The PDK used here is ASAP7 with modified .lib files: the timing, capacitance and power values were changed, while the .lef, .gds and wire RC files are unchanged. All results below are for the modified .lib, and differ from what the original PDK gives.

<file path="src/rtl/lfsr_sequencer.sv">
// 8-bit maximal-length Fibonacci LFSR pattern generator with prescaled stepping,
// burst counting and a valid/ready output handshake.
module lfsr_sequencer #(
    parameter int PRESCALE_WIDTH = 22,
    parameter int COUNT_WIDTH    = 8
) (
    input  logic                   CLK,
    input  logic                   RESETN,
    input  logic                   LOAD,
    input  logic [7:0]             SEED,
    input  logic                   START,
    input  logic [COUNT_WIDTH-1:0] COUNT,
    input  logic                   STOP,
    input  logic                   READY,
    output logic [7:0]             O,
    output logic                   VALID,
    output logic                   BUSY,
    output logic                   DONE
);

    typedef enum logic [1:0] {
        ST_IDLE     = 2'd0,
        ST_COUNTING = 2'd1,
        ST_PRESENT  = 2'd2
    } state_t;

    localparam logic [COUNT_WIDTH-1:0]    REM_ONE   = COUNT_WIDTH'(1);
    localparam logic [COUNT_WIDTH-1:0]    REM_ZERO  = COUNT_WIDTH'(0);
    localparam logic [PRESCALE_WIDTH-1:0] PRE_ZERO  = PRESCALE_WIDTH'(0);
    localparam logic [PRESCALE_WIDTH-1:0] PRE_ONE   = PRESCALE_WIDTH'(1);

    // Polynomial x^8+x^6+x^5+x^4+1; the all-zero state is never entered.
    function automatic logic [7:0] lfsr_step(input logic [7:0] v);
        return {v[6:0], v[7] ^ v[5] ^ v[4] ^ v[3]};
    endfunction

    function automatic logic [7:0] seed_fix(input logic [7:0] v);
        return (v == 8'h00) ? 8'h01 : v;
    endfunction

    state_t                  state_r, state_next_s;
    logic [7:0]              word_r, word_next_s;
    logic                    valid_r, valid_next_s;
    logic                    busy_r;
    logic                    done_r, done_next_s;
    logic [PRESCALE_WIDTH-1:0] presc_r, presc_next_s, presc_inc_s;
    logic [COUNT_WIDTH-1:0]  remaining_r, remaining_next_s;
    logic                    tick_s;
    logic                    abort_s;

    assign presc_inc_s = presc_r + PRE_ONE;
    assign tick_s      = &presc_r;
    assign abort_s     = LOAD || (STOP && (state_r != ST_IDLE));

    // Next-state, datapath and handshake decisions; abort paths take priority.
    always_comb begin
        state_next_s     = state_r;
        word_next_s      = word_r;
        valid_next_s     = valid_r;
        done_next_s      = 1'b0;
        presc_next_s     = presc_r;
        remaining_next_s = remaining_r;

        if (abort_s) begin
            state_next_s = ST_IDLE;
            valid_next_s = 1'b0;
            if (LOAD) begin
                word_next_s = seed_fix(SEED);
            end else begin
                word_next_s = word_r;
            end
        end else begin
            case (state_r)
                ST_IDLE: begin
                    valid_next_s = 1'b0;
                    if (START) begin
                        state_next_s     = ST_COUNTING;
                        remaining_next_s = COUNT;
                        presc_next_s     = PRE_ZERO;
                    end else begin
                        state_next_s = ST_IDLE;
                    end
                end
                ST_COUNTING: begin
                    presc_next_s = presc_inc_s;
                    if (tick_s) begin
                        word_next_s  = lfsr_step(word_r);
                        valid_next_s = 1'b1;
                        state_next_s = ST_PRESENT;
                    end else begin
                        valid_next_s = 1'b0;
                    end
                end
                ST_PRESENT: begin
                    if (valid_r && READY) begin
                        presc_next_s = presc_inc_s;
                        if (remaining_r == REM_ONE) begin
                            // Last word of a counted burst: finish without stepping.
                            state_next_s = ST_IDLE;
                            valid_next_s = 1'b0;
                            done_next_s  = 1'b1;
                        end else begin
                            if (remaining_r != REM_ZERO) begin
                                remaining_next_s = remaining_r - REM_ONE;
                            end else begin
                                remaining_next_s = remaining_r;
                            end
                            if (tick_s) begin
                                word_next_s  = lfsr_step(word_r);
                                valid_next_s = 1'b1;
                            end else begin
                                valid_next_s = 1'b0;
                                state_next_s = ST_COUNTING;
                            end
                        end
                    end else begin
                        presc_next_s = presc_r;
                    end
                end
                default: begin
                    state_next_s = ST_IDLE;
                    valid_next_s = 1'b0;
                end
            endcase
        end
    end

    // State and output registers with synchronous active-low reset.
    always_ff @(posedge CLK) begin
        if (!RESETN) begin
            state_r     <= ST_IDLE;
            word_r      <= 8'h01;
            valid_r     <= 1'b0;
            busy_r      <= 1'b0;
            done_r      <= 1'b0;
            presc_r     <= PRE_ZERO;
            remaining_r <= REM_ZERO;
        end else begin
            state_r     <= state_next_s;
            word_r      <= word_next_s;
            valid_r     <= valid_next_s;
            busy_r      <= (state_next_s != ST_IDLE);
            done_r      <= done_next_s;
            presc_r     <= presc_next_s;
            remaining_r <= remaining_next_s;
        end
    end

    assign O     = word_r;
    assign VALID = valid_r;
    assign BUSY  = busy_r;
    assign DONE  = done_r;

endmodule

</file>
<file path="config.mk">
export PLATFORM = asap7
export DESIGN_NAME = lfsr_sequencer
export DESIGN_NICKNAME = d
export VERILOG_FILES = /design/src/rtl/lfsr_sequencer.sv
export SDC_FILE = /design/constraint.sdc
export NUM_CORES = 1
export LEC_CHECK = 0
export ABC_CLOCK_PERIOD_IN_PS = 810
export BUFFER_PORTS_ARGS = -buffer_cell BUFx2_ASAP7_75t_R
export CORE_MARGIN = 3
export CORE_UTILIZATION = 61
export CORNER = TC
export DETAILED_ROUTE_END_ITERATION = 10
export PLACE_DENSITY = 0.84
export SYNTH_ARGS = -nofsm -noshare
export SYNTH_HDL_FRONTEND = slang
export SYNTH_SLANG_ARGS = --single-unit
export TC_NLDM_LIB_FILES = /design/modified/asap7sc7p5t_AO_RVT_TT_nldm_211120.lib /design/modified/asap7sc7p5t_INVBUF_RVT_TT_nldm_220122.lib /design/modified/asap7sc7p5t_OA_RVT_TT_nldm_211120.lib /design/modified/asap7sc7p5t_SIMPLE_RVT_TT_nldm_211120.lib /design/modified/asap7sc7p5t_SEQ_RVT_TT_nldm_220123.lib
</file>
<file path="constraint.sdc">
# times in ps, capacitances in fF
create_clock -name CLK -period 810 [get_ports CLK]
set_input_delay 202.5 -clock CLK [delete_from_list [all_inputs] [get_ports CLK]]
set_output_delay 202.5 -clock CLK [all_outputs]
set_load 0.5 [all_outputs]
</file>
<file path="asap7_excerpts/config.mk">
# Some lines of asap7/config.mk
# The design's config.mk overrides what is set with ?=.
export DONT_USE_CELLS          = *x1p*_ASAP7* *xp*_ASAP7*
export DONT_USE_CELLS          += SDF* ICG*
export MIN_ROUTING_LAYER       ?= M2
export MIN_CLK_ROUTING_LAYER   ?= M4
export MAX_ROUTING_LAYER       ?= M7
</file>
<file path="asap7_excerpts/tech.lef">
# Some lines of asap7/lef/asap7_tech_1x_201209.lef
LAYER M2
  TYPE ROUTING ;
  DIRECTION HORIZONTAL ;
  WIDTH 0.018 ;
  PITCH 0.045 0.036 ;
END M2
LAYER M3
  TYPE ROUTING ;
  DIRECTION VERTICAL ;
  PITCH 0.036 ;
  WIDTH 0.018 ;
END M3
LAYER M4
  TYPE ROUTING ;
  DIRECTION HORIZONTAL ;
  PITCH 0.048 ;
  WIDTH 0.024 ;
END M4
LAYER M5
  TYPE ROUTING ;
  DIRECTION VERTICAL ;
  PITCH 0.048 ;
  WIDTH 0.024 ;
END M5
LAYER M6
  TYPE ROUTING ;
  DIRECTION HORIZONTAL ;
  PITCH 0.064 ;
  WIDTH 0.032 ;
END M6
LAYER M7
  TYPE ROUTING ;
  DIRECTION VERTICAL ;
  PITCH 0.064 ;
  WIDTH 0.032 ;
  TYPE ROUTING ;
  DIRECTION VERTICAL ;
END M7
# Some lines of asap7/lef/asap7sc7p5t_28_R_1x_220121a.lef
SITE asap7sc7p5t
  CLASS CORE ;
  SIZE 0.054 BY 0.270 ;
END asap7sc7p5t
</file>
<file path="asap7_excerpts/setRC.tcl">
# Some lines of asap7/setRC.tcl
# kohm/um and fF/um, for estimates until the routed wires are extracted.
set_layer_rc -layer M2 -resistance 4.62311E-02 -capacitance 1.84542E-01
set_layer_rc -layer M3 -resistance 3.63251E-02 -capacitance 1.53955E-01
set_layer_rc -layer M4 -resistance 2.03083E-02 -capacitance 1.89434E-01
set_layer_rc -layer M5 -resistance 1.93005E-02 -capacitance 1.71593E-01
set_layer_rc -layer M6 -resistance 1.18619E-02 -capacitance 1.76146E-01
set_layer_rc -layer M7 -resistance 1.25311E-02 -capacitance 1.47030E-01
set_wire_rc -signal -resistance 3.23151E-02 -capacitance 1.73323E-01
set_wire_rc -clock -resistance 5.13971E-02 -capacitance 1.44549E-01
</file>
<file path="asap7_excerpts/modified/cells.lib">
/* modified .lib (not the original values) */
/* An excerpt, not the whole library; the values are the modified ones that the flow read. It holds,
   for a selection of cell families, the type with the most total area after synthesis of the first
   run. Some cells of the worst setup path after synthesis of the first run are included. Some of
   that path's arcs have their delay table, with only the index points near the path's slews and
   loads. Where several tables fit an arc's edges, the slowest sets its delay; tables that set no
   delay on this path are left out. Further tables are examples, with their first few index points
   only. Units and nominal conditions, the same in each file, are given once. Other cells,
   attributes and tables are omitted. */
/* /design/modified/asap7sc7p5t_AO_RVT_TT_nldm_211120.lib (modified) */
library (asap7sc7p5t_AO_RVT_TT_nldm_211120) {
  delay_model : table_lookup;
  capacitive_load_unit (1,ff);
  leakage_power_unit : "1pW";
  time_unit : "1ps";
  voltage_unit : "1V";
  input_threshold_pct_fall : 50;
  input_threshold_pct_rise : 50;
  nom_voltage : 0.7;
  output_threshold_pct_fall : 50;
  output_threshold_pct_rise : 50;
  slew_lower_threshold_pct_fall : 10;
  slew_lower_threshold_pct_rise : 10;
  slew_upper_threshold_pct_fall : 90;
  slew_upper_threshold_pct_rise : 90;
  lu_table_template (delay_template_7x7_x1) {
    variable_1 : input_net_transition;
    variable_2 : total_output_net_capacitance;
  }
  power_lut_template (power_template_7x7_x1) {
    variable_1 : input_transition_time;
    variable_2 : total_output_net_capacitance;
  }
  cell (AO211x2_ASAP7_75t_R) {
    area : 0.23328;
    leakage_power () {
      value : 326.711;
    }
    pin (Y) {
      direction : output;
      function : "(A1 * A2) + (B) + (C)";
      max_capacitance : 92.16;
      internal_power () {
        related_pin : "C";
        when : "(!A1 * !A2 * !B)";
        rise_power (power_template_7x7_x1) {
          index_1 ("5, 10, 20");
          index_2 ("1.44, 2.88, 5.76");
          values ( \
            "0.0841047, 0.088564, 0.093385", \
            "0.079991, 0.0843259, 0.0890882", \
            "0.0744834, 0.0774721, 0.0817555" \
          );
        }
      }
    }
    pin (A1) {
      direction : input;
      capacitance : 0.895605;
    }
    pin (A2) {
      direction : input;
      capacitance : 0.843866;
    }
    pin (B) {
      direction : input;
      capacitance : 0.811933;
    }
    pin (C) {
      direction : input;
      capacitance : 0.85127;
    }
  }
  cell (AOI211x1_ASAP7_75t_R) {
    area : 0.17496;
    pin (Y) {
      direction : output;
      function : "(!A1 * !B * !C) + (!A2 * !B * !C)";
      max_capacitance : 46.08;
      timing () {
        related_pin : "A2";
        timing_sense : negative_unate;
        timing_type : combinational;
        cell_rise (delay_template_7x7_x1) {
          index_1 ("10, 20, 40, 80");
          index_2 ("5.76, 11.52");
          values ( \
            "35.9939, 63.2965", \
            "37.8185, 65.1502", \
            "41.0939, 68.4621", \
            "47.1901, 74.761" \
          );
        }
      }
    }
    pin (A1) {
      direction : input;
      capacitance : 0.813138;
    }
    pin (A2) {
      direction : input;
      capacitance : 0.896007;
    }
    pin (B) {
      direction : input;
      capacitance : 0.871865;
    }
    pin (C) {
      direction : input;
      capacitance : 0.954548;
    }
  }
}
/* /design/modified/asap7sc7p5t_INVBUF_RVT_TT_nldm_220122.lib (modified) */
library (asap7sc7p5t_INVBUF_RVT_TT_nldm_211120) {
  lu_table_template (delay_template_7x7_x1) {
    variable_1 : input_net_transition;
    variable_2 : total_output_net_capacitance;
  }
  cell (BUFx2_ASAP7_75t_R) {
    area : 0.0729;
    leakage_power () {
      value : 211.46;
    }
    pin (Y) {
      direction : output;
      function : "A";
      max_capacitance : 92.16;
      timing () {
        related_pin : "A";
        timing_sense : positive_unate;
        timing_type : combinational;
        cell_rise (delay_template_7x7_x1) {
          index_1 ("5, 10");
          index_2 ("1.44, 2.88");
          values ( \
            "16.4535, 19.6749", \
            "18.1807, 21.3344" \
          );
        }
      }
    }
    pin (A) {
      direction : input;
      capacitance : 0.673192;
    }
  }
  cell (INVx1_ASAP7_75t_R) {
    area : 0.04374;
    leakage_power () {
      value : 63.9485;
    }
    pin (Y) {
      direction : output;
      function : "!A";
      max_capacitance : 46.08;
      timing () {
        related_pin : "A";
        timing_sense : negative_unate;
        timing_type : combinational;
        cell_rise (delay_template_7x7_x1) {
          index_1 ("5, 10");
          index_2 ("0.72, 1.44");
          values ( \
            "4.76593, 6.79046", \
            "6.00256, 8.01497" \
          );
        }
      }
    }
    pin (A) {
      direction : input;
      capacitance : 0.694319;
    }
  }
}
/* /design/modified/asap7sc7p5t_OA_RVT_TT_nldm_211120.lib (modified) */
library (asap7sc7p5t_OA_RVT_TT_nldm_211120) {
  lu_table_template (delay_template_7x7_x1) {
    variable_1 : input_net_transition;
    variable_2 : total_output_net_capacitance;
  }
  cell (OA211x2_ASAP7_75t_R) {
    area : 0.11664;
    leakage_power () {
      value : 174.291;
    }
    pin (Y) {
      direction : output;
      function : "(A1 * B * C) + (A2 * B * C)";
      max_capacitance : 92.16;
    }
    pin (A1) {
      direction : input;
      capacitance : 0.512497;
    }
    pin (A2) {
      direction : input;
      capacitance : 0.542753;
    }
    pin (B) {
      direction : input;
      capacitance : 0.413503;
    }
    pin (C) {
      direction : input;
      capacitance : 0.424677;
    }
  }
  cell (OA21x2_ASAP7_75t_R) {
    area : 0.10206;
    pin (Y) {
      direction : output;
      function : "(A1 * B) + (A2 * B)";
      max_capacitance : 92.16;
      timing () {
        related_pin : "A2";
        timing_sense : positive_unate;
        timing_type : combinational;
        cell_rise (delay_template_7x7_x1) {
          index_1 ("10, 20, 40, 80");
          index_2 ("1.44, 2.88");
          values ( \
            "25.9115, 30.2466", \
            "29.5962, 33.9709", \
            "35.9403, 40.375", \
            "44.2758, 48.7443" \
          );
        }
      }
    }
    pin (A1) {
      direction : input;
      capacitance : 0.582418;
    }
    pin (A2) {
      direction : input;
      capacitance : 0.614136;
    }
    pin (B) {
      direction : input;
      capacitance : 0.601287;
    }
  }
  cell (OA31x2_ASAP7_75t_R) {
    area : 0.2187;
    pin (Y) {
      direction : output;
      function : "(A1 * B1) + (A2 * B1) + (A3 * B1)";
      max_capacitance : 92.16;
      timing () {
        related_pin : "B1";
        timing_sense : positive_unate;
        timing_type : combinational;
        when : "(A1 * !A2 * !A3)";
        cell_fall (delay_template_7x7_x1) {
          index_1 ("5, 10, 20");
          index_2 ("2.88, 5.76");
          values ( \
            "36.1796, 43.7654", \
            "38.0995, 45.6857", \
            "42.5503, 50.1414" \
          );
        }
      }
    }
    pin (A1) {
      direction : input;
      capacitance : 0.925844;
    }
    pin (A2) {
      direction : input;
      capacitance : 0.930633;
    }
    pin (A3) {
      direction : input;
      capacitance : 1.11682;
    }
    pin (B1) {
      direction : input;
      capacitance : 0.52689;
    }
  }
}
/* /design/modified/asap7sc7p5t_SIMPLE_RVT_TT_nldm_211120.lib (modified) */
library (asap7sc7p5t_SIMPLE_RVT_TT_nldm_211120) {
  lu_table_template (delay_template_7x7_x1) {
    variable_1 : input_net_transition;
    variable_2 : total_output_net_capacitance;
  }
  power_lut_template (power_template_7x7_x1) {
    variable_1 : input_transition_time;
    variable_2 : total_output_net_capacitance;
  }
  cell (AND2x2_ASAP7_75t_R) {
    area : 0.08748;
    leakage_power () {
      value : 298.074;
    }
    pin (Y) {
      direction : output;
      function : "(A * B)";
      max_capacitance : 92.16;
      internal_power () {
        related_pin : "B";
        rise_power (power_template_7x7_x1) {
          index_1 ("5, 10, 20");
          index_2 ("1.44, 2.88, 5.76");
          values ( \
            "0.141829, 0.148249, 0.154824", \
            "0.139089, 0.14544, 0.152165", \
            "0.134155, 0.13784, 0.143705" \
          );
        }
      }
    }
    pin (A) {
      direction : input;
      capacitance : 0.589658;
    }
    pin (B) {
      direction : input;
      capacitance : 0.642113;
    }
  }
  cell (AND5x1_ASAP7_75t_R) {
    area : 0.11664;
    pin (Y) {
      direction : output;
      function : "(A * B * C * D * E)";
      max_capacitance : 368.64;
      timing () {
        related_pin : "C";
        timing_sense : positive_unate;
        timing_type : combinational;
        cell_rise (delay_template_7x7_x1) {
          index_1 ("40, 80");
          index_2 ("5.76, 11.52, 23.04");
          values ( \
            "78.836, 107.105, 161.914", \
            "86.3315, 114.808, 169.68" \
          );
        }
      }
    }
    pin (A) {
      direction : input;
      capacitance : 0.628854;
    }
    pin (B) {
      direction : input;
      capacitance : 0.570548;
    }
    pin (C) {
      direction : input;
      capacitance : 0.569415;
    }
    pin (D) {
      direction : input;
      capacitance : 0.571171;
    }
    pin (E) {
      direction : input;
      capacitance : 0.616129;
    }
  }
  cell (NAND2x1_ASAP7_75t_R) {
    area : 0.08748;
    leakage_power () {
      value : 157.837;
    }
    pin (Y) {
      direction : output;
      function : "(!A) + (!B)";
      max_capacitance : 46.08;
      timing () {
        related_pin : "B";
        timing_sense : negative_unate;
        timing_type : combinational;
        cell_fall (delay_template_7x7_x1) {
          index_1 ("5, 10");
          index_2 ("0.72, 1.44, 2.88");
          values ( \
            "6.71797, 8.91956, 13.2058", \
            "8.38804, 10.5827, 14.8469" \
          );
        }
      }
    }
    pin (A) {
      direction : input;
      capacitance : 0.990183;
    }
    pin (B) {
      direction : input;
      capacitance : 0.990331;
    }
  }
  cell (NOR2x1_ASAP7_75t_R) {
    area : 0.08748;
    leakage_power () {
      value : 112.426;
    }
    pin (Y) {
      direction : output;
      function : "(!A * !B)";
      max_capacitance : 46.08;
      timing () {
        related_pin : "A";
        timing_sense : negative_unate;
        timing_type : combinational;
        cell_rise (delay_template_7x7_x1) {
          index_1 ("5, 10");
          index_2 ("0.72, 1.44, 2.88");
          values ( \
            "7.21701, 9.39869, 13.6966", \
            "8.38622, 10.5851, 14.9054" \
          );
        }
      }
    }
    pin (A) {
      direction : input;
      capacitance : 1.1816;
    }
    pin (B) {
      direction : input;
      capacitance : 1.20027;
    }
  }
  cell (OR4x1_ASAP7_75t_R) {
    area : 0.10206;
    leakage_power () {
      value : 120.805;
    }
    pin (Y) {
      direction : output;
      function : "(A) + (B) + (C) + (D)";
      max_capacitance : 46.08;
      timing () {
        related_pin : "A";
        timing_sense : positive_unate;
        timing_type : combinational;
        cell_rise (delay_template_7x7_x1) {
          index_1 ("5, 10, 20");
          index_2 ("0.72, 1.44, 2.88");
          values ( \
            "9.31258, 11.4279, 15.4458", \
            "10.4821, 12.5874, 16.609", \
            "12.4933, 14.5999, 18.6268" \
          );
        }
      }
    }
    pin (A) {
      direction : input;
      capacitance : 0.786951;
    }
    pin (B) {
      direction : input;
      capacitance : 0.728449;
    }
    pin (C) {
      direction : input;
      capacitance : 0.723066;
    }
    pin (D) {
      direction : input;
      capacitance : 0.748746;
    }
  }
  cell (XNOR2x2_ASAP7_75t_R) {
    area : 0.16038;
    leakage_power () {
      value : 328.786;
    }
    pin (Y) {
      direction : output;
      function : "(A * B) + (!A * !B)";
      max_capacitance : 92.16;
      timing () {
        related_pin : "A";
        timing_sense : positive_unate;
        timing_type : combinational;
        when : "B";
        cell_rise (delay_template_7x7_x1) {
          index_1 ("5, 10, 20");
          index_2 ("1.44, 2.88, 5.76");
          values ( \
            "15.8643, 18.5416, 23.1395", \
            "16.7008, 19.3777, 23.9765", \
            "18.3294, 20.9975, 25.5792" \
          );
        }
      }
    }
    pin (A) {
      direction : input;
      capacitance : 1.245;
    }
    pin (B) {
      direction : input;
      capacitance : 1.20365;
    }
  }
}
/* /design/modified/asap7sc7p5t_SEQ_RVT_TT_nldm_220123.lib (modified) */
library (asap7sc7p5t_SEQ_RVT_TT_nldm_220123) {
  lu_table_template (delay_template_7x7) {
    variable_1 : input_net_transition;
    variable_2 : total_output_net_capacitance;
  }
  power_lut_template (passive_power_template_7x1) {
    variable_1 : input_transition_time;
  }
  cell (DFFHQNx1_ASAP7_75t_R) {
    area : 0.2916;
    leakage_power () {
      value : 300.955;
    }
    pin (QN) {
      direction : output;
      function : "IQN";
      max_capacitance : 46.08;
      timing () {
        related_pin : "CLK";
        timing_sense : non_unate;
        timing_type : rising_edge;
        cell_rise (delay_template_7x7) {
          index_1 ("5, 10, 20");
          index_2 ("0.72, 1.44");
          values ( \
            "35.1642, 38.8189", \
            "36.4585, 40.1173", \
            "38.9022, 42.562" \
          );
        }
      }
    }
    pin (CLK) {
      direction : input;
      capacitance : 0.465241;
      internal_power () {
        when : "(!D * !QN)";
        fall_power (passive_power_template_7x1) {
          index_1 ("5, 10");
          values ( \
            "0.487761, 0.484844" \
          );
        }
      }
    }
    pin (D) {
      direction : input;
      capacitance : 0.547646;
    }
    ff (IQN,IQNN) {
      clocked_on : "CLK";
      next_state : "!D";
    }
  }
}
</file>
# results with the modified .lib
Word level (Yosys, flattened, before mapping):

Index checks and enable logic that the tools add are counted.

* add/subtract/negate cells: 2
* eq/ne operators: 10
* reductions and logical operators: 17
* bitwise gates (word level): 7
* multiplexer cells: 27

Operators with widths (number)
* 2-to-1 mux 8 bit: 10
* one-hot mux 22 bit (3 select lines): 1
* 2-to-1 mux 22 bit: 2
* one-hot mux 8 bit (2 select lines): 2
* adder 22 x 1 -> 22 bit (second input constant): 1
* AND reduction 22 bit: 1
* 2-to-1 mux 2 bit: 5
* inequality test 2 bit (second input constant): 5
* == test 8 x 1 -> 1 bit (second input constant): 1
* logical NOT 8 bit: 1
* AND reduction 4 bit: 2
* nonzero test 8 bit: 1
* subtractor 8 x 1 -> 8 bit (second input constant): 1
* inequality test 3 bit (second input constant): 2
* one-hot mux 2 bit (3 select lines): 1
* AND reduction 6 bit: 1
* nonzero test 2 bit: 3
* nonzero test 3 bit: 2
* 2-to-1 mux 1 bit: 5
* NOT 1 bit: 4
* OR reduction 4 bit: 1
* XOR 1 bit: 3
* == test 2 x 1 -> 1 bit (second input constant): 1
* == test 2 bit (second input constant): 1
* other kinds (5): 6

* register bits: 43
* logic and storage cells: 70
* input bits: 22
* output and inout bits: 11

Logic depth before layout (Yosys ltp):

Gate-level depths: netlist of the first run.

* depth in word-level cells: 8
* mapped depth: 7
* mapped depth without buffers: 5

Worst setup path after synthesis of the first run:

No wires, ideal clock.

* path type: in2reg
* from: input START
* to: register presc_r[16]
* slack: 416.1 ps
* setup time: 15.1 ps
* data arrival time: 378.8 ps
* data required time: 794.9 ps
* path buffers: 0
* stages on the path: 5
* path through: NAND2x1 > OA31x2 > AOI211x1 > AND5x1 > OA21x2

* longest elaborated chain between the ends: 2

Ends and longest elaborated chain
* start: declaration: RTL line 11 `input logic START,`
* inequality test 2 bit (no source line)
* AND reduction 4 bit (no source line)
* end signal: assignment: RTL line 144 `presc_r <= presc_next_s;`
* end: declaration: RTL line 46 `logic [PRESCALE_WIDTH-1:0] presc_r, presc_next_s, presc_inc_s;`

No other way between the ends.
A chain may end at the register's enable or synchronous reset.

Worst setup path after layout of the first run:

* from: input LOAD
* to: register remaining_r[0]

* longest elaborated chain between the ends: 3

Ends and longest elaborated chain
* start: declaration: RTL line 9 `input logic LOAD,`
* logical OR 1 bit: RTL line 53 `assign abort_s = LOAD || (STOP && (state_r != ST_IDLE));`
* NOT 1 bit (no source line)
* AND reduction 6 bit (no source line)
* end signal: assignment: RTL line 145 `remaining_r <= remaining_next_s;`
* end: declaration: RTL line 47 `logic [COUNT_WIDTH-1:0] remaining_r, remaining_next_s;`

No other way between the ends.

Cells and area after synthesis of the first run, for the excerpt's cell types:

Instances and area
* DFFHQNx1: number 43, area 12.539 um2
* AO211x2: number 12, area 2.799 um2
* AND2x2: number 20, area 1.750 um2
* INVx1: number 39, area 1.706 um2
* OA211x2: number 14, area 1.633 um2
* OA21x2: number 15, area 1.531 um2
* OR4x1: number 11, area 1.123 um2
* NOR2x1: number 12, area 1.050 um2
* AND5x1: number 7, area 0.816 um2
* AOI211x1: number 4, area 0.700 um2
* OA31x2: number 3, area 0.656 um2
* XNOR2x2: number 4, area 0.642 um2
* BUFx2: number 7, area 0.510 um2
* NAND2x1: number 5, area 0.437 um2
* other types (24): number 112, area 11.883 um2
* all cells: number 308, area 39.774 um2

Cell delays on the worst setup path before layout of the first run:

No wires, ideal clock.

* path type: in2reg
* arrival at the input port: 202.5 ps

Arc by arc
* NAND2x1: timing arc B -> Y, transitions rise -> fall, input slew 0.0 ps, fanout 1, output load 0.52 fF, cell delay 4.4 ps, output arrival 206.9 ps
* OA31x2: timing arc B1 -> Y, transitions fall -> fall, input slew 10.2 ps, fanout 6, output load 4.94 fF, cell delay 43.6 ps, output arrival 250.5 ps
* AOI211x1: timing arc A2 -> Y, transitions fall -> rise, input slew 29.3 ps, fanout 9, output load 6.28 fF, cell delay 41.8 ps, output arrival 292.3 ps
* AND5x1: timing arc C -> Y, transitions rise -> rise, input slew 72.4 ps, fanout 1, output load 0.61 fF, cell delay 59.5 ps, output arrival 351.9 ps
* OA21x2: timing arc A2 -> Y, transitions rise -> rise, input slew 20.3 ps, fanout 1, output load 0.55 fF, cell delay 27.0 ps, output arrival 378.8 ps

* data arrival time: 378.8 ps
* data required time: 794.9 ps
* slack: 416.1 ps

# results with the modified .lib
==> results.toml, run 1 <==
[clock_tree]
cts_resized = 0
numCtsBuffers = 5
cts_sinks = 43
cts_max_level = 2
max-clock-path-buffers = 2
root_buffer = "BUFx2"
clk_latency_ps = 54
post-cts-setup-buffers = 0
ctsHoldBuffers = 0
clk_pin_slew_ps = 36
cts_tree = "built"

[yosys]
yosysWarnings = 1
synth_cell_type_count = 38
async_reset_ff_share_pct = 0
synth_area_per_cell_sq_um = 0.129
synthAdderAreaFrac_pct = 0
synthXorXnorAreaFrac_pct = 2.02
synth_comb_area_leader = "compound AO/OA/AOI/OAI gates"
synthCells = 308
ys_seq_area_share_pct = 31.5
syn_nets = 330
synth_compound_gate_area_share_pct = 33.0
ys_ff_latch = 43
synthFlopType = "DFFHQNx1"
synthSimpleGateAreaFrac_pct = 26.0
netlist_area_sq_um = 39.8

[layout]
syn2layout_area_growth_pct = 8.65
nNetsFinal = 356
drive_gt1_share_pct = 39.4
fin_area_sq_um = 43.2
diodes = 0
layout.cells.non_filler = 393

[routing]
wirelength_microns = 752
drt-vias-per-instance = 7.33
dr.pass1.iters = 2
drtIter0Drc = 77
drc = 0
ant_nets = 0
wl_per_cell_microns = 1.91
vias = 2882

[setup_path]
crit_family = "compound AO/OA/AOI/OAI gates"
cp.required_ps = 852
cp.arrival_ps = 452
worst-path-max-fanout = 13
cp-end-kind = "flip-flop"
worstSetupPathType = "input port to flip-flop"
rr_startpoint = "state_r[0]$_SDFF_PN0_"
r2r_cells = 5
r2r_end = "remaining_r[0]$_SDFFE_PN0P_"
r2r_slack_ps = 467
slowest_delay_ps = 79
worstPathCellList = "BUFx2, AO21x1, AOI211x1, OA21x2, OA211x2"
cp_num_buf_inv = 1
crit_path_top_delay_cell = "AOI211x1"
cp-start-kind = "input port"

[floorplanning]
die_h_microns = 14.1
die-area_sq_um = 198
die_w_microns = 14.1
top_level_ports = 33
rows = 29
start_util_pct = 63.1
coreArea_sq_um = 63.0

[placement]
post-dp-hpwl_microns = 579
gp_congestion = 0.542
postPlaceCellArea_sq_um = 42.6
io_buffers = 32
place_inst = 385

[grt]
globalRoutem2Util_pct = 10.3
m4_usage_pct = 1.78
first_global_vias = 2624
m3_usage_pct = 8.50
overflow = 0
grt_first_pass_wirelength_microns = 1220
grt.total_usage_pct = 4.60
grt-busiest-layer = "M2"
grt_max_degree = 26

[sta]
setup_tns_ps = 0
skew_ps = 5.26
setup_viol = 0
max_freq_ghz = 2.44
drv_slew = 0
finalHoldViolations = 0
worst_pin_slew_ps = 146
hold-worst-slack_ps = 39.6
slew_headroom_pct = 54.3
rsz0062_at_grt = "no"
finalCritPeriodShare_pct = 50.6
layout_min_cycle_time_ps = 410

[power]
p_leak_nw = 52.4
vdd_drop_max_mv = 0.740
power.density_nw_per_um2 = 2350
power_w = 0.000102

[worst_hold_path]
holdPathStages = 1
worstHoldEndpoint = "presc_r[3]$_SDFFE_PN0P_"
hold_start = "presc_r[3]$_SDFFE_PN0P_"
hold_path.class = "flip-flop to flip-flop"

[run]
maxCapViolCount = 0

[outcome]
status = "complete, no violations"
[synth_stat cells (2+ instances only)]
cell type,n,area (sq um)
AND2x2,20,1.75
AND3x1,13,1.14
AND4x1,9,0.919
AND5x1,7,0.816
AO211x2,12,2.80
AO21x1,24,2.10
AO21x2,2,0.204
AO31x2,3,0.700
AO32x1,4,0.467
AOI211x1,4,0.700
AOI21x1,9,1.05
BUFx2,7,0.510
BUFx3,4,0.350
BUFx6f,2,0.292
DFFHQNx1,43,12.5
INVx1,39,1.71
NAND2x1,5,0.437
NOR2x1,12,1.05
OA211x2,14,1.63
OA21x2,15,1.53
OA31x2,3,0.656
OAI21x1,8,0.933
OR2x2,10,0.875
OR3x1,10,0.875
OR4x1,11,1.12
OR5x1,3,0.350
XNOR2x2,4,0.642
[worst max-delay path by stage]
stage / from / end / slack (ps) / cells after the start
finish: LOAD / remaining_r[0]$_SDFFE_PN0P_ / 400 / 5
floorplan: START / presc_r[16]$_SDFFE_PN0P_ / 416 / 5
detailed placement: LOAD / remaining_r[0]$_SDFFE_PN0P_ / 344 / 5
CTS: LOAD / remaining_r[0]$_SDFFE_PN0P_ / 402 / 5
global placement: LOAD / remaining_r[0]$_SDFFE_PN0P_ / 348 / 5
global route: LOAD / remaining_r[0]$_SDFFE_PN0P_ / 393 / 5
[report_power, final]
group | internal [W] | switching (W) | total (W)
clock network | 0.00000496 | 0.0000200 | 0.0000249
logic | 0.00000741 | 0.0000120 | 0.0000195
registers | 0.0000549 | 0.00000224 | 0.0000572
[worst reg2reg max path, delay by kind of cell, from the launching register on]
kind / cells / stage delay [ps]
compound gates: 4 / 209
flops: 1 / 94
simple gates: 1 / 30
[final cells by class]
cell class | count | area, sq um
Multi-Input combinational cell | 211 | 24.2
Fill cell | 351 | 19.8
Sequential cell | 43 | 12.5
Timing Repair Buffer | 32 | 2.33
Inverter | 41 | 1.84
Tap cell | 58 | 1.69
Clock buffer | 7 | 0.510
Clock inverter | 1 | 0.0583
[routing by layer]
metal | part of all wire [%] | vias to the layer above | wire length (microns)
M1 | - | 1168 | -
M7 | 0 | - | 0
M3 | 45 | 135 | 337
M4 | 9.3 | 27 | 70
M2 | 40 | 1552 | 303
M6 | 0 | 0 | 0
M5 | 5.5 | 0 | 41
[layout by cell type (no fill, tap or decap), types with 11 or more instances in the layout]
cell,instances
DFFHQNx1,43
INVx1,39
BUFx2,39
AO21x1,24
AND2x2,20
OA21x2,15
OA211x2,14
AND3x1,13
NOR2x1,12
AO211x2,12
OR4x1,11
[registers in the layout, indices dropped and copies added (netlist names)]
| name | cells |
|---|---|
| presc_r | 22 |
| O | 8 |
| remaining_r | 8 |
| state_r | 2 |
| BUSY | 1 |
| DONE | 1 |
| VALID | 1 |
[through the flow]
| step | utilization [%] | setup WS, ps |
|---|---|---|
| after CTS | 68.6 | 402 |
| after global routing | 68.6 | 393 |
| after detailed placement | 67.7 | 344 |
| final | 68.6 | 400 |
| after floorplan | - | 416 |
| after global placement | 67.7 | 348 |
[cell families after synthesis]
family,Yosys count
compound gates,100
xor+xnor,5
simple gates,106
flops,43
buf+inv,54
(Power assumes the default switching activity.)
==> run 2, diff against run 1 <==
ABC_CLOCK_PERIOD_IN_PS = 330   (was 810)
CORE_UTILIZATION = 53   (was 61)
PLACE_DENSITY = 0.78   (was 0.84)
clock period = 330 ps   (was 810 ps; I/O delays follow)
# results with the modified .lib
==> results.toml, run 2 (same netlist as run 1, synthesis figures left out) <==
[grt]
m3_usage_pct = 8.43
first_global_vias = 2705
grt-busiest-layer = "M2"
overflow = 0
globalRoutem2Util_pct = 9.82
grt.total_usage_pct = 4.52
m4_usage_pct = 1.75
grt_first_pass_wirelength_microns = 1290
grt_max_degree = 26

[setup_path]
cp-start-kind = "flip-flop"
r2r_cells = 6
cp_num_buf_inv = 1
rr_startpoint = "state_r[1]$_SDFF_PN0_"
cp.arrival_ps = 350
worstPathCellList = "NAND2x1, OA31x2, AOI211x1, BUFx3, AND2x2, OA21x2"
worstSetupPathType = "flip-flop to flip-flop"
worst-path-stages = 6
cp.required_ps = 383
crit_family = "compound AO/OA/AOI/OAI gates"
crit_path_top_delay_cell = "DFFHQNx1"
r2r_slack_ps = 33
cp-end-kind = "flip-flop"
worst-path-max-fanout = 12
r2r_end = "remaining_r[2]$_SDFFE_PN0P_"
slowest_delay_ps = 78

[floorplanning]
coreArea_sq_um = 71.9
rows = 31
top_level_ports = 33
start_util_pct = 55.3
die_w_microns = 14.7
die-area_sq_um = 215
die_h_microns = 14.7

[outcome]
status = "complete, no violations"

[clock_tree]
cts_resized = 0
cts_tree = "built"
max-clock-path-buffers = 2
ctsHoldBuffers = 0
root_buffer = "BUFx2"
clk_pin_slew_ps = 38
clk_latency_ps = 55
post-cts-setup-buffers = 0
cts_max_level = 2
numCtsBuffers = 5
cts_sinks = 43

[power]
vdd_drop_max_mv = 1.69
p_leak_nw = 54.0
power.density_nw_per_um2 = 5730

[layout]
largest_reg_flops = 22
fill_cells = 387
final_cell_mix = "DFFHQNx1, INVx1, BUFx2"
top_register = "presc_r"
nNetsFinal = 363
diodes = 0
layout.cells.non_filler = 403
multiInputGateArea_sq_um = 24.2
register_area_sq_um = 12.5
mostFrequentLayoutCell = "DFFHQNx1"
syn2layout_area_growth_pct = 10.6
drive_gt1_share_pct = 40.5

[placement]
place_inst = 396
io_buffers = 32
post-dp-hpwl_microns = 607
gp_congestion = 0.552

[sta]
drv_slew = 0
max_freq_ghz = 3.37
hold-worst-slack_ps = 39.4
setup_tns_ps = 0
layout_min_cycle_time_ps = 297
skew_ps = 5.83
worst_pin_slew_ps = 119
setup_viol = 0
finalHoldViolations = 0
slew_headroom_pct = 62.8
rsz0062_at_grt = "no"
finalCritPeriodShare_pct = 90.0

[routing]
dr.pass1.iters = 4
wirelength_microns = 781
wl_per_cell_microns = 1.94
ant_nets = 0
vias = 2916
drc = 0
drtIter0Drc = 90
drt-vias-per-instance = 7.24

[worst_hold_path]
hold_path.class = "flip-flop to flip-flop"
holdPathStages = 1
worstHoldEndpoint = "presc_r[3]$_SDFFE_PN0P_"
hold_start = "presc_r[3]$_SDFFE_PN0P_"

[run]
maxCapViolCount = 0
run 2: cell count changes in the layout (fill, tap and decap cells not counted), sizes merged:
cell and change:
BUF +6
run 2: stage by stage:
step                util (%)  cell area (sq um)  setup WS (ps)  total power [W]
floorplan                  -               39.8           56.1         0.000185
global placement        60.4               43.4           26.8         0.000195
detailed placement      60.4               43.4           22.9         0.000196
CTS                     61.2               44.0           36.4         0.000253
global route            61.2               44.0           24.5         0.000261
finish                  61.2               44.0           32.9         0.000252
run 2: worst max path at each step:
stage / slack (ps) / from / endpoint
after floorplan: 56 / START / presc_r[16]$_SDFFE_PN0P_
after global placement: 27 / START / remaining_r[2]$_SDFFE_PN0P_
after detailed placement: 23 / START / presc_r[20]$_SDFFE_PN0P_
after CTS: 36 / state_r[1]$_SDFF_PN0_ / remaining_r[2]$_SDFFE_PN0P_
after global routing: 25 / state_r[1]$_SDFF_PN0_ / presc_r[20]$_SDFFE_PN0P_
final: 33 / state_r[1]$_SDFF_PN0_ / remaining_r[2]$_SDFFE_PN0P_
run 2: layout make-up:
type,instances,share of cell area (%)
Clock buffer,6,1.09
Clock inverter,1,0.133
Inverter,41,4.18
Timing Repair Buffer,39,6.83
Sequential cell,43,28.5
Tap cell,62,4.11
Multi-Input combinational cell,211,55.1
run 2: power by group:
part | switching, W | internal [W] | leakage, nW
Clock | 0.0000494 | 0.0000127 | 0.830
Sequential | 0.00000516 | 0.000135 | 12.5
Combinational | 0.0000309 | 0.0000191 | 40.7
Total | 0.0000855 | 0.000167 | 54.0
run 2: per-layer routing:
metal  vias up  routed length, microns  share of wire, %
M1        1181                       -                 -
M5           0                      51               6.5
M4          29                      63               8.1
M3         137                     368                47
M2        1569                     297                38
M6           0                       0                 0
M7           -                       0                 0
